**config.mk**
```make
export PLATFORM = asap7
export DESIGN_NAME = fifo_sync_ram_ctrl
export DESIGN_NICKNAME = d
export VERILOG_FILES = /design/src/rtl/fifo_sync_ram_ctrl.sv
export SDC_FILE = /design/constraint.sdc
export NUM_CORES = 1
export LEC_CHECK = 0
export BUFFER_PORTS_ARGS = -buffer_cell BUFx2_ASAP7_75t_R
export CAP_MARGIN = 20
export CORE_UTILIZATION = 30
export CORNER = WC
export CTS_CLUSTER_SIZE = 24
export DETAILED_ROUTE_END_ITERATION = 10
export GPL_TIMING_DRIVEN = 0
export PLACE_DENSITY = 0.65
export SETUP_SLACK_MARGIN = 30.0
export SYNTH_ARGS = -nofsm -noshare
export SYNTH_HDL_FRONTEND = slang
export SYNTH_SLANG_ARGS = --single-unit
```
**constraint.sdc**
```tcl
# times in ps, capacitances in fF
create_clock -name CLOCK -period 935 [get_ports CLOCK]
set_input_delay 233.75 -clock CLOCK [delete_from_list [all_inputs] [get_ports CLOCK]]
set_output_delay 233.75 -clock CLOCK [all_outputs]
set_load 1 [all_outputs]
```
**src/rtl/fifo_sync_ram_ctrl.sv**
```systemverilog
// fifo_sync_ram_ctrl: single-clock FIFO controller driving an external synchronous RAM
module fifo_sync_ram_ctrl #(
    parameter int WIDTH         = 32,
    parameter int DEPTH_LOG2    = 7,
    parameter int RD_LATENCY    = 1,
    parameter int AFULL_THRESH  = 120,
    parameter int AEMPTY_THRESH = 8
) (
    input  logic                  CLOCK,
    input  logic                  RESET,
    input  logic                  WE,
    input  logic [WIDTH-1:0]      DATA,
    input  logic                  RE,
    output logic [WIDTH-1:0]      Q,
    output logic                  DVLD,
    output logic                  FULL,
    output logic                  AFULL,
    output logic                  EMPTY,
    output logic                  AEMPTY,
    output logic                  OVERFLOW,
    output logic                  UNDERFLOW,
    output logic [DEPTH_LOG2:0]   WRCNT,
    output logic [DEPTH_LOG2-1:0] RAM_WADDR,
    output logic                  RAM_WEN,
    output logic [WIDTH-1:0]      RAM_WDATA,
    output logic [DEPTH_LOG2-1:0] RAM_RADDR,
    output logic                  RAM_REN,
    input  logic [WIDTH-1:0]      RAM_RDATA
);
    localparam logic [DEPTH_LOG2:0] AF = (DEPTH_LOG2+1)'(AFULL_THRESH);
    localparam logic [DEPTH_LOG2:0] AE = (DEPTH_LOG2+1)'(AEMPTY_THRESH);

    logic [DEPTH_LOG2:0] wptr, rptr, wptr_next, rptr_next, cnt_next;
    logic                wr_ok, rd_ok;
    logic [RD_LATENCY-1:0] vld_sr;
    logic [RD_LATENCY:0]   vld_in;

    // Accept decisions use only registered flags, so no request-to-flag combinational path exists.
    assign wr_ok     = WE & ~FULL;
    assign rd_ok     = RE & ~EMPTY;
    assign RAM_WEN   = wr_ok;
    assign RAM_WDATA = DATA;
    assign RAM_REN   = rd_ok;
    assign RAM_WADDR = wptr[DEPTH_LOG2-1:0];
    assign RAM_RADDR = rptr[DEPTH_LOG2-1:0];
    assign wptr_next = wptr + (DEPTH_LOG2+1)'(wr_ok);
    assign rptr_next = rptr + (DEPTH_LOG2+1)'(rd_ok);
    // Pointer difference with wrap bit equals WRCNT + wr_ok - rd_ok.
    assign cnt_next  = wptr_next - rptr_next;
    assign vld_in    = {vld_sr, rd_ok};
    assign DVLD      = vld_sr[RD_LATENCY-1];
    assign Q         = RAM_RDATA;

    // Pointers, occupancy, registered flags, error pulses and read-valid pipeline.
    always_ff @(posedge CLOCK or posedge RESET) begin
        if (RESET) begin
            wptr      <= '0;
            rptr      <= '0;
            WRCNT     <= '0;
            FULL      <= 1'b0;
            AFULL     <= 1'b0;
            EMPTY     <= 1'b1;
            AEMPTY    <= 1'b1;
            OVERFLOW  <= 1'b0;
            UNDERFLOW <= 1'b0;
            vld_sr    <= '0;
        end else begin
            wptr      <= wptr_next;
            rptr      <= rptr_next;
            WRCNT     <= cnt_next;
            FULL      <= cnt_next[DEPTH_LOG2];
            AFULL     <= cnt_next >= AF;
            EMPTY     <= cnt_next == '0;
            AEMPTY    <= cnt_next <= AE;
            OVERFLOW  <= WE & FULL;
            UNDERFLOW <= RE & EMPTY;
            vld_sr    <= vld_in[RD_LATENCY-1:0];
        end
    end
endmodule

```
**asap7_excerpts/config.mk**
```make
# Some lines of asap7/config.mk
# The design's config.mk overrides what is set with ?=.
export DONT_USE_CELLS          = *x1p*_ASAP7* *xp*_ASAP7*
export DONT_USE_CELLS          += SDF* ICG*
export IO_PLACER_H             ?= M4
export IO_PLACER_V             ?= M5
export MIN_ROUTING_LAYER       ?= M2
export MIN_CLK_ROUTING_LAYER   ?= M4
export MAX_ROUTING_LAYER       ?= M7
```
**asap7_excerpts/tech.lef**
```lef
# Some lines of asap7/lef/asap7_tech_1x_201209.lef
LAYER M2
  TYPE ROUTING ;
  DIRECTION HORIZONTAL ;
  WIDTH 0.018 ;
  PITCH 0.045 0.036 ;
END M2
LAYER M3
  TYPE ROUTING ;
  DIRECTION VERTICAL ;
  PITCH 0.036 ;
  WIDTH 0.018 ;
END M3
LAYER M4
  TYPE ROUTING ;
  DIRECTION HORIZONTAL ;
  PITCH 0.048 ;
  WIDTH 0.024 ;
END M4
LAYER M5
  TYPE ROUTING ;
  DIRECTION VERTICAL ;
  PITCH 0.048 ;
  WIDTH 0.024 ;
END M5
LAYER M6
  TYPE ROUTING ;
  DIRECTION HORIZONTAL ;
  PITCH 0.064 ;
  WIDTH 0.032 ;
END M6
LAYER M7
  TYPE ROUTING ;
  DIRECTION VERTICAL ;
  PITCH 0.064 ;
  WIDTH 0.032 ;
  TYPE ROUTING ;
  DIRECTION VERTICAL ;
END M7
# Some lines of asap7/lef/asap7sc7p5t_28_R_1x_220121a.lef
SITE asap7sc7p5t
  CLASS CORE ;
  SIZE 0.054 BY 0.270 ;
END asap7sc7p5t
```
**asap7_excerpts/setRC.tcl**
```tcl
# Some lines of asap7/setRC.tcl
# Resistance in kohm and capacitance in fF, per um of wire. Final timing uses extracted values instead.
set_layer_rc -layer M2 -resistance 4.62311E-02 -capacitance 1.84542E-01
set_layer_rc -layer M3 -resistance 3.63251E-02 -capacitance 1.53955E-01
set_layer_rc -layer M4 -resistance 2.03083E-02 -capacitance 1.89434E-01
set_layer_rc -layer M5 -resistance 1.93005E-02 -capacitance 1.71593E-01
set_layer_rc -layer M6 -resistance 1.18619E-02 -capacitance 1.76146E-01
set_layer_rc -layer M7 -resistance 1.25311E-02 -capacitance 1.47030E-01
set_wire_rc -signal -resistance 3.23151E-02 -capacitance 1.73323E-01
set_wire_rc -clock -resistance 5.13971E-02 -capacitance 1.44549E-01
```
**asap7_excerpts/cells.lib**
```liberty
/* Parts of the Liberty data used for synthesis and timing (excerpt, values as in the source). It
   holds, for a selection of cell families, the type with the most total area after synthesis. It
   also covers part of the worst setup path after synthesis. Delay tables are given for some arcs of
   that path, cut to the rows and columns near its slews and loads. Where several tables fit an
   arc's edges, the slowest sets its delay; tables that set no delay on this path are left out.
   Further tables are examples, with their first few index points only. All files have the units and
   conditions of the first. Everything else is left out. */
/* asap7/lib/NLDM/asap7sc7p5t_AO_RVT_SS_nldm_211120.lib.gz */
library (asap7sc7p5t_AO_RVT_SS_nldm_211120) {
  delay_model : table_lookup;
  capacitive_load_unit (1,ff);
  leakage_power_unit : "1pW";
  time_unit : "1ps";
  voltage_unit : "1V";
  nom_temperature : 100;
  nom_voltage : 0.63;
  operating_conditions (PVT_0P63V_100C) {
    process : 1;
    temperature : 100;
    voltage : 0.63;
  }
  lu_table_template (delay_template_7x7_x1) {
    variable_1 : input_net_transition;
    variable_2 : total_output_net_capacitance;
  }
  cell (AO221x1_ASAP7_75t_R) {
    area : 0.1458;
    pin (Y) {
      direction : output;
      function : "(A1 * A2) + (B1 * B2) + (C)";
      timing () {
        related_pin : "B1";
        timing_sense : positive_unate;
        timing_type : combinational;
        when : "(A1 * !A2 * B2 * !C)";
        cell_fall (delay_template_7x7_x1) {
          index_1 ("10, 20");
          index_2 ("0.72, 1.44, 2.88");
          values ( \
            "42.4893, 47.9806, 56.9991", \
            "44.7449, 50.2475, 59.2692" \
          );
        }
      }
    }
    pin (A1) {
      direction : input;
      capacitance : 0.437155;
    }
    pin (A2) {
      direction : input;
      capacitance : 0.404668;
    }
    pin (B1) {
      direction : input;
      capacitance : 0.483656;
    }
    pin (B2) {
      direction : input;
      capacitance : 0.451061;
    }
    pin (C) {
      direction : input;
      capacitance : 0.447895;
    }
  }
}
/* asap7/lib/NLDM/asap7sc7p5t_INVBUF_RVT_SS_nldm_220122.lib.gz */
library (asap7sc7p5t_INVBUF_RVT_SS_nldm_211120) {
  lu_table_template (delay_template_7x7_x1) {
    variable_1 : input_net_transition;
    variable_2 : total_output_net_capacitance;
  }
  cell (BUFx2_ASAP7_75t_R) {
    area : 0.0729;
    leakage_power () {
      value : 1885.9;
    }
    pin (Y) {
      direction : output;
      function : "A";
    }
    pin (A) {
      direction : input;
      capacitance : 0.5065;
    }
  }
  cell (INVx2_ASAP7_75t_R) {
    area : 0.05832;
    pin (Y) {
      direction : output;
      function : "!A";
      timing () {
        related_pin : "A";
        timing_sense : negative_unate;
        timing_type : combinational;
        cell_fall (delay_template_7x7_x1) {
          index_1 ("40, 80");
          index_2 ("2.88, 5.76");
          values ( \
            "22.8326, 31.5101", \
            "31.2309, 43.3065" \
          );
        }
      }
    }
    pin (A) {
      direction : input;
      capacitance : 1.10936;
    }
  }
}
/* asap7/lib/NLDM/asap7sc7p5t_OA_RVT_SS_nldm_211120.lib.gz */
library (asap7sc7p5t_OA_RVT_SS_nldm_211120) {
  lu_table_template (delay_template_7x7_x1) {
    variable_1 : input_net_transition;
    variable_2 : total_output_net_capacitance;
  }
  cell (OA21x2_ASAP7_75t_R) {
    area : 0.10206;
    pin (Y) {
      direction : output;
      function : "(A1 * B) + (A2 * B)";
      timing () {
        related_pin : "B";
        timing_sense : positive_unate;
        timing_type : combinational;
        when : "(A1 * !A2)";
        cell_fall (delay_template_7x7_x1) {
          index_1 ("10, 20");
          index_2 ("1.44, 2.88");
          values ( \
            "26.643, 31.1295", \
            "30.3804, 34.8714" \
          );
        }
      }
    }
    pin (A1) {
      direction : input;
      capacitance : 0.513005;
    }
    pin (A2) {
      direction : input;
      capacitance : 0.542924;
    }
    pin (B) {
      direction : input;
      capacitance : 0.531608;
    }
  }
}
/* asap7/lib/NLDM/asap7sc7p5t_SEQ_RVT_SS_nldm_220123.lib */
library (asap7sc7p5t_SEQ_RVT_SS_nldm_220123) {
  power_lut_template (passive_power_template_7x1) {
    variable_1 : input_transition_time;
  }
  cell (DFFASRHQNx1_ASAP7_75t_R) {
    area : 0.37908;
    leakage_power () {
      value : 4004.39;
    }
    pin (QN) {
      direction : output;
      function : "IQN";
    }
    pin (CLK) {
      direction : input;
      capacitance : 0.433982;
      internal_power () {
        when : "(!D * !RESETN * !SETN * !QN)";
        rise_power (passive_power_template_7x1) {
          index_1 ("5, 10, 20");
          values ( \
            "0.212268, 0.210696, 0.208206" \
          );
        }
      }
    }
    pin (D) {
      direction : input;
      capacitance : 0.527811;
    }
    pin (RESETN) {
      direction : input;
      capacitance : 0.704025;
    }
    pin (SETN) {
      direction : input;
      capacitance : 1.02641;
    }
    ff (IQN,IQNN) {
      clear : "!SETN";
      clocked_on : "CLK";
      next_state : "!D";
      preset : "!RESETN";
    }
  }
}
/* asap7/lib/NLDM/asap7sc7p5t_SIMPLE_RVT_SS_nldm_211120.lib.gz */
library (asap7sc7p5t_SIMPLE_RVT_SS_nldm_211120) {
  lu_table_template (delay_template_7x7_x1) {
    variable_1 : input_net_transition;
    variable_2 : total_output_net_capacitance;
  }
  cell (AND5x1_ASAP7_75t_R) {
    area : 0.11664;
    pin (Y) {
      direction : output;
      function : "(A * B * C * D * E)";
      timing () {
        related_pin : "C";
        timing_sense : positive_unate;
        timing_type : combinational;
        cell_rise (delay_template_7x7_x1) {
          index_1 ("40, 80");
          index_2 ("5.76, 11.52");
          values ( \
            "96.7842, 134.551", \
            "104.149, 141.918" \
          );
        }
      }
    }
    pin (A) {
      direction : input;
      capacitance : 0.481024;
    }
    pin (B) {
      direction : input;
      capacitance : 0.433086;
    }
    pin (C) {
      direction : input;
      capacitance : 0.431762;
    }
    pin (D) {
      direction : input;
      capacitance : 0.431474;
    }
    pin (E) {
      direction : input;
      capacitance : 0.469494;
    }
  }
  cell (FAx1_ASAP7_75t_R) {
    area : 0.20412;
    pin (CON) {
      direction : output;
      function : "(!A * !B) + (!A * !CI) + (!B * !CI)";
      timing () {
        related_pin : "B";
        timing_sense : negative_unate;
        timing_type : combinational;
        when : "(!A * CI)";
        cell_rise (delay_template_7x7_x1) {
          index_1 ("20, 40, 80");
          index_2 ("1.44, 2.88");
          values ( \
            "44.8425, 63.7825", \
            "50.8346, 69.5097", \
            "63.4268, 82.0602" \
          );
        }
      }
    }
    pin (SN) {
      direction : output;
      function : "(A * B * !CI) + (A * !B * CI) + (!A * B * CI) + (!A * !B * !CI)";
    }
    pin (A) {
      direction : input;
      capacitance : 1.68142;
    }
    pin (B) {
      direction : input;
      capacitance : 1.83977;
    }
    pin (CI) {
      direction : input;
      capacitance : 1.3961;
    }
  }
  cell (OR2x2_ASAP7_75t_R) {
    area : 0.08748;
    pin (Y) {
      direction : output;
      function : "(A) + (B)";
      timing () {
        related_pin : "B";
        timing_sense : positive_unate;
        timing_type : combinational;
        cell_fall (delay_template_7x7_x1) {
          index_1 ("10, 20, 40");
          index_2 ("1.44, 2.88, 5.76");
          values ( \
            "35.9717, 41.1937, 49.8034", \
            "38.7949, 44.0292, 52.6406", \
            "45.0362, 50.2291, 58.7949" \
          );
        }
      }
    }
    pin (A) {
      direction : input;
      capacitance : 0.473034;
    }
    pin (B) {
      direction : input;
      capacitance : 0.486821;
    }
  }
  cell (XNOR2x2_ASAP7_75t_R) {
    area : 0.16038;
    leakage_power () {
      value : 3279.96;
    }
    pin (Y) {
      direction : output;
      function : "(A * B) + (!A * !B)";
    }
    pin (A) {
      direction : input;
      capacitance : 0.902191;
    }
    pin (B) {
      direction : input;
      capacitance : 0.858791;
    }
  }
}
```
# Use of the excerpt's cells after synthesis
# synth_cell_usage
lib_cell	n	area_um2
DFFASRHQNx1	30	11.372
BUFx2	81	5.905
XNOR2x2	11	1.764
OR2x2	9	0.787
FAx1	2	0.408
OA21x2	4	0.408
AO221x1	2	0.292
AND5x1	2	0.233
INVx2	3	0.175
types not in the excerpt (23)	90	7.786
all cells	234	29.131

# Cell delays on the worst setup path before layout
# No wires, ideal clock.
# synth_launch
path_type	input port to flip-flop
input_arrival_ps	233.8
# synth_path_arcs
lib_cell	pins	edge_in_out	input_slew_ps	load_fF	cell_delay_ps	out_arrival_ps
NAND2x1	B->Y	fall->rise	0.0	3.65	30.0	263.7
INVx2	A->Y	rise->fall	66.5	4.54	34.7	298.4
AO21x1	A2->Y	fall->fall	37.3	0.53	36.5	334.9
OA21x2	B->Y	fall->fall	13.8	0.51	25.2	360.0
BUFx2	A->Y	fall->fall	13.5	3.25	36.3	396.3
FAx1	B->CON	fall->rise	23.6	1.65	48.6	444.9
INVx1	A->Y	rise->fall	78.6	2.39	39.6	484.6
FAx1	B->CON	fall->rise	42.3	1.48	52.1	536.6
INVx1	A->Y	rise->fall	76.2	0.56	21.9	558.5
MAJx2	A->Y	fall->fall	23.3	1.37	44.0	602.5
OR2x2	B->Y	fall->fall	18.8	0.48	35.0	637.5
AO221x1	B1->Y	fall->fall	12.9	1.39	48.3	685.7
XNOR2x1	A->Y	fall->rise	26.0	3.11	36.7	722.4
AND5x1	C->Y	rise->rise	56.4	0.53	65.5	787.9
# synth_path_end
arrival_time_ps	787.9
t_required_ps	898.0
slack_ps	110.1

==> impl_metrics.yaml <==
layout:
  utilization_pct: 42.61
  instances_no_fill: 442
  area_growth_pct: 39.74
  antennaDiodeCount: 0
  fillers: 519
  multi_input_area_um2: 9.842
  regArea_um2: 11.37
  nNetsFinal: 439
  layout-drive-gt1-share_pct: 65.14
synth:
  synth_area_leader_cell: "DFFASRHQNx1"
  synth_top_area_share_pct: 39.04
  ys_types: 32
  netlist_instances: 234
  ys_ff_latch: 30
  synth.area.top_cells: "DFFASRHQNx1 (39%), BUFx2 (20%), XNOR2x2 (6.1%)"
  syn_area_per_cell_um2: 0.1245
  ys_warn_count: 1
  syn_area_um2: 29.13
  ys_seq_area_share_pct: 39.04
route:
  via_per_inst: 4.984
  first_iter_violations: 64
  dr.pass1.iters: 3
  m3_length_um: 238
  ant_nets: 0
  drt_wl_total_um: 605
  drc: 0
  vias: 2203
  routed-wl-m4_um: 92
  routedWlPerCell_um: 1.369
  m2_length_um: 191
place:
  port-buffer-count: 98
  place_ws_ps: 35.98
  routabilityCongestion: 0.5237
  place_inst: 434
  hpwlAfterDp_um: 542.7
floorplan:
  fp.dieH_um: 11.85
  placementRows: 36
  die-area_um2: 140.5
  ioPinCount: 163
  start_util_pct: 30.49
  die_w_um: 11.85
  fp.coreArea_um2: 95.53
grt:
  first_global_vias: 2289
  grt_pass1_wl_um: 942
  grt_max_degree: 19
  track_usage_pct: 5.248
  grt_overflow: 0
clock_network:
  insertion_delay_ps: 74
  cts_resized: 0
  clkTransAtPathRegs_ps: 41
  cts-htree-levels: 2
  cts_root_buf: "BUFx2"
  hold_buffers: 0
  tritoncts: "done"
  postCtsSetupBuffers: 0
  numCtsBuffers: 5
  clockBufferDepth: 2
  cts.sinks: 30
sta:
  min_period_over_period_pct: 87.56
  slew_headroom_pct: 59.78
  rsz0062_at_grt: "no"
  finalMaxSlewViolations: 0
  clock_skew_ps: 6.396
  setup_tns_ps: 0
  hold_viol: 0
  max_freq_mhz: 1221
  setup_viol: 0
  period_needed_ps: 818.7
  worstMarginPinSlew_ps: 128.7
  setup_ws_ps: 116.3
critical_path:
  timing.rr.start: "EMPTY"
  worst-setup-path-type: "in -> reg"
  r2r-end: "EMPTY"
  regToRegSetupSlack_ps: 194
  cp_data_required_time_ps: 978
  cp_data_arrival_time_ps: 861
  cp-start-kind: "input pin"
  end_kind: "register"
  rr_worst_depth: 14
  crit_fanout: 6
pwr:
  power_mw: 0.2512
  power_per_cell_area_nw_per_um2: 6171
  leakagePower_nw: 396.1
  ir_drop_v: 0.001843
hold_path:
  hold_path_end: "rptr[7]"
  hold_class: "reg -> reg"
  min_path_cells: 1
  hold_path_startpoint: "rptr[7]"
flow_run:
  maxCapViolCount: 0
run_status:
  outcome: "finished clean"
worst max-delay path, cell delays in order:
cell and delay (ps):
BUFx2 26, NAND2x1 40, INVx2 40, AO21x1 40, OA21x2 26, BUFx2 38, FAx1 54, INVx1 43
FAx1 57, INVx1 23, MAJx2 46, OR2x2 36, AO221x1 49, XNOR2x1 39, AND5x1 67
through the flow:
stage	cell area, µm²	hold WS (ps)
3_3_place_gp	39.64	105.1
6_report	40.71	103.4
5_1_grt	40.71	108.2
4_1_cts	40.71	104.5
3_5_place_dp	39.89	105.8
2_1_floorplan	30.40	101.6
per-layer routing:
metal  GRT usage, %  vias up  share of wire (%)
M7                0        -                  0
M5            3.765        0                 14
M4            3.635      102                 15
M6                0        0                  0
M3            8.893      195                 39
M1                -      862                  -
M2            10.10     1044                 32
Yosys cell counts, drive strengths merged:
library cell and number:
AND3 2, AOI221 1, INV 43, AND2 8
MAJ 2, XOR2 8, OAI21 4, FA 2
NAND2 3, AOI21 1, OR4 2, OR3 2
AO221 2, OA222 1, AND4 1, NOR2 1
OR2 9, NOR3 2, OA211 2, BUF 81
TIEHI 1, OA33 1, OA21 4, DFFASRHQN 30
XNOR2 14, AO21 5, AND5 2
sequential cells by signal, summed over array words and instances (netlist names):
| name | cells |
|---|---|
| AEMPTY | 1 |
| FULL | 1 |
| wptr | 8 |
| WRCNT | 7 |
| AFULL | 1 |
| UNDERFLOW | 1 |
| EMPTY | 1 |
| DVLD | 1 |
| OVERFLOW | 1 |
| rptr | 8 |
power by group:
part           switching [mW]  internal (mW)  leakage [nW]  total (mW)
combinational          0.0770         0.0922           309       0.170
sequential            0.00872         0.0521          73.9      0.0609
clock                 0.00947         0.0113          13.2      0.0208
total                  0.0952          0.156           396       0.251
worst max-delay path by stage:
stage               cells past startpoint  startpoint  endpoint
floorplan                              14          RE     EMPTY
global placement                       15          RE     EMPTY
detailed placement                     15          RE     EMPTY
CTS                                    15          RE     EMPTY
global route                           15          RE     EMPTY
finish                                 15          RE     EMPTY
placed cells by master, fill, tap and decap left out, types with 2 or more instances in the layout:
master	count
XOR2x2	8
AO221x1	2
DFFASRHQNx1	30
NAND2x1	2
AO21x1	4
TIEHIx1	30
AND5x1	2
OA211x2	2
OR2x2	9
BUFx2	185
OR3x1	2
XNOR2x1	3
INVx1	38
AND2x2	8
AND3x1	2
MAJx2	2
INVx2	4
OA21x2	4
XNOR2x2	11
OR4x1	2
NOR3x1	2
FAx1	2
OAI21x1	4
logic make-up after synthesis:
logic type / share of synthesized area (%)
AND/OR/NAND/NOR: 10.66
XOR/XNOR: 12.26
buffers and inverters: 27.03
other: 0.1502
AO/OA/AOI/OAI: 8.559
flip-flops: 39.04
adder cells (fa/ha/maj): 2.302
area by class of cell:
cell class                      count  area share (%)
Clock buffer                        8           2.006
Buffer                             81           14.51
Tie cell                           30           3.223
Timing Repair Buffer               99           18.12
Inverter                           43           4.871
Multi-Input combinational cell     79           24.18
Tap cell                           72           5.158
Sequential cell                    30           27.94
Power figures use the tool's default switching activity.
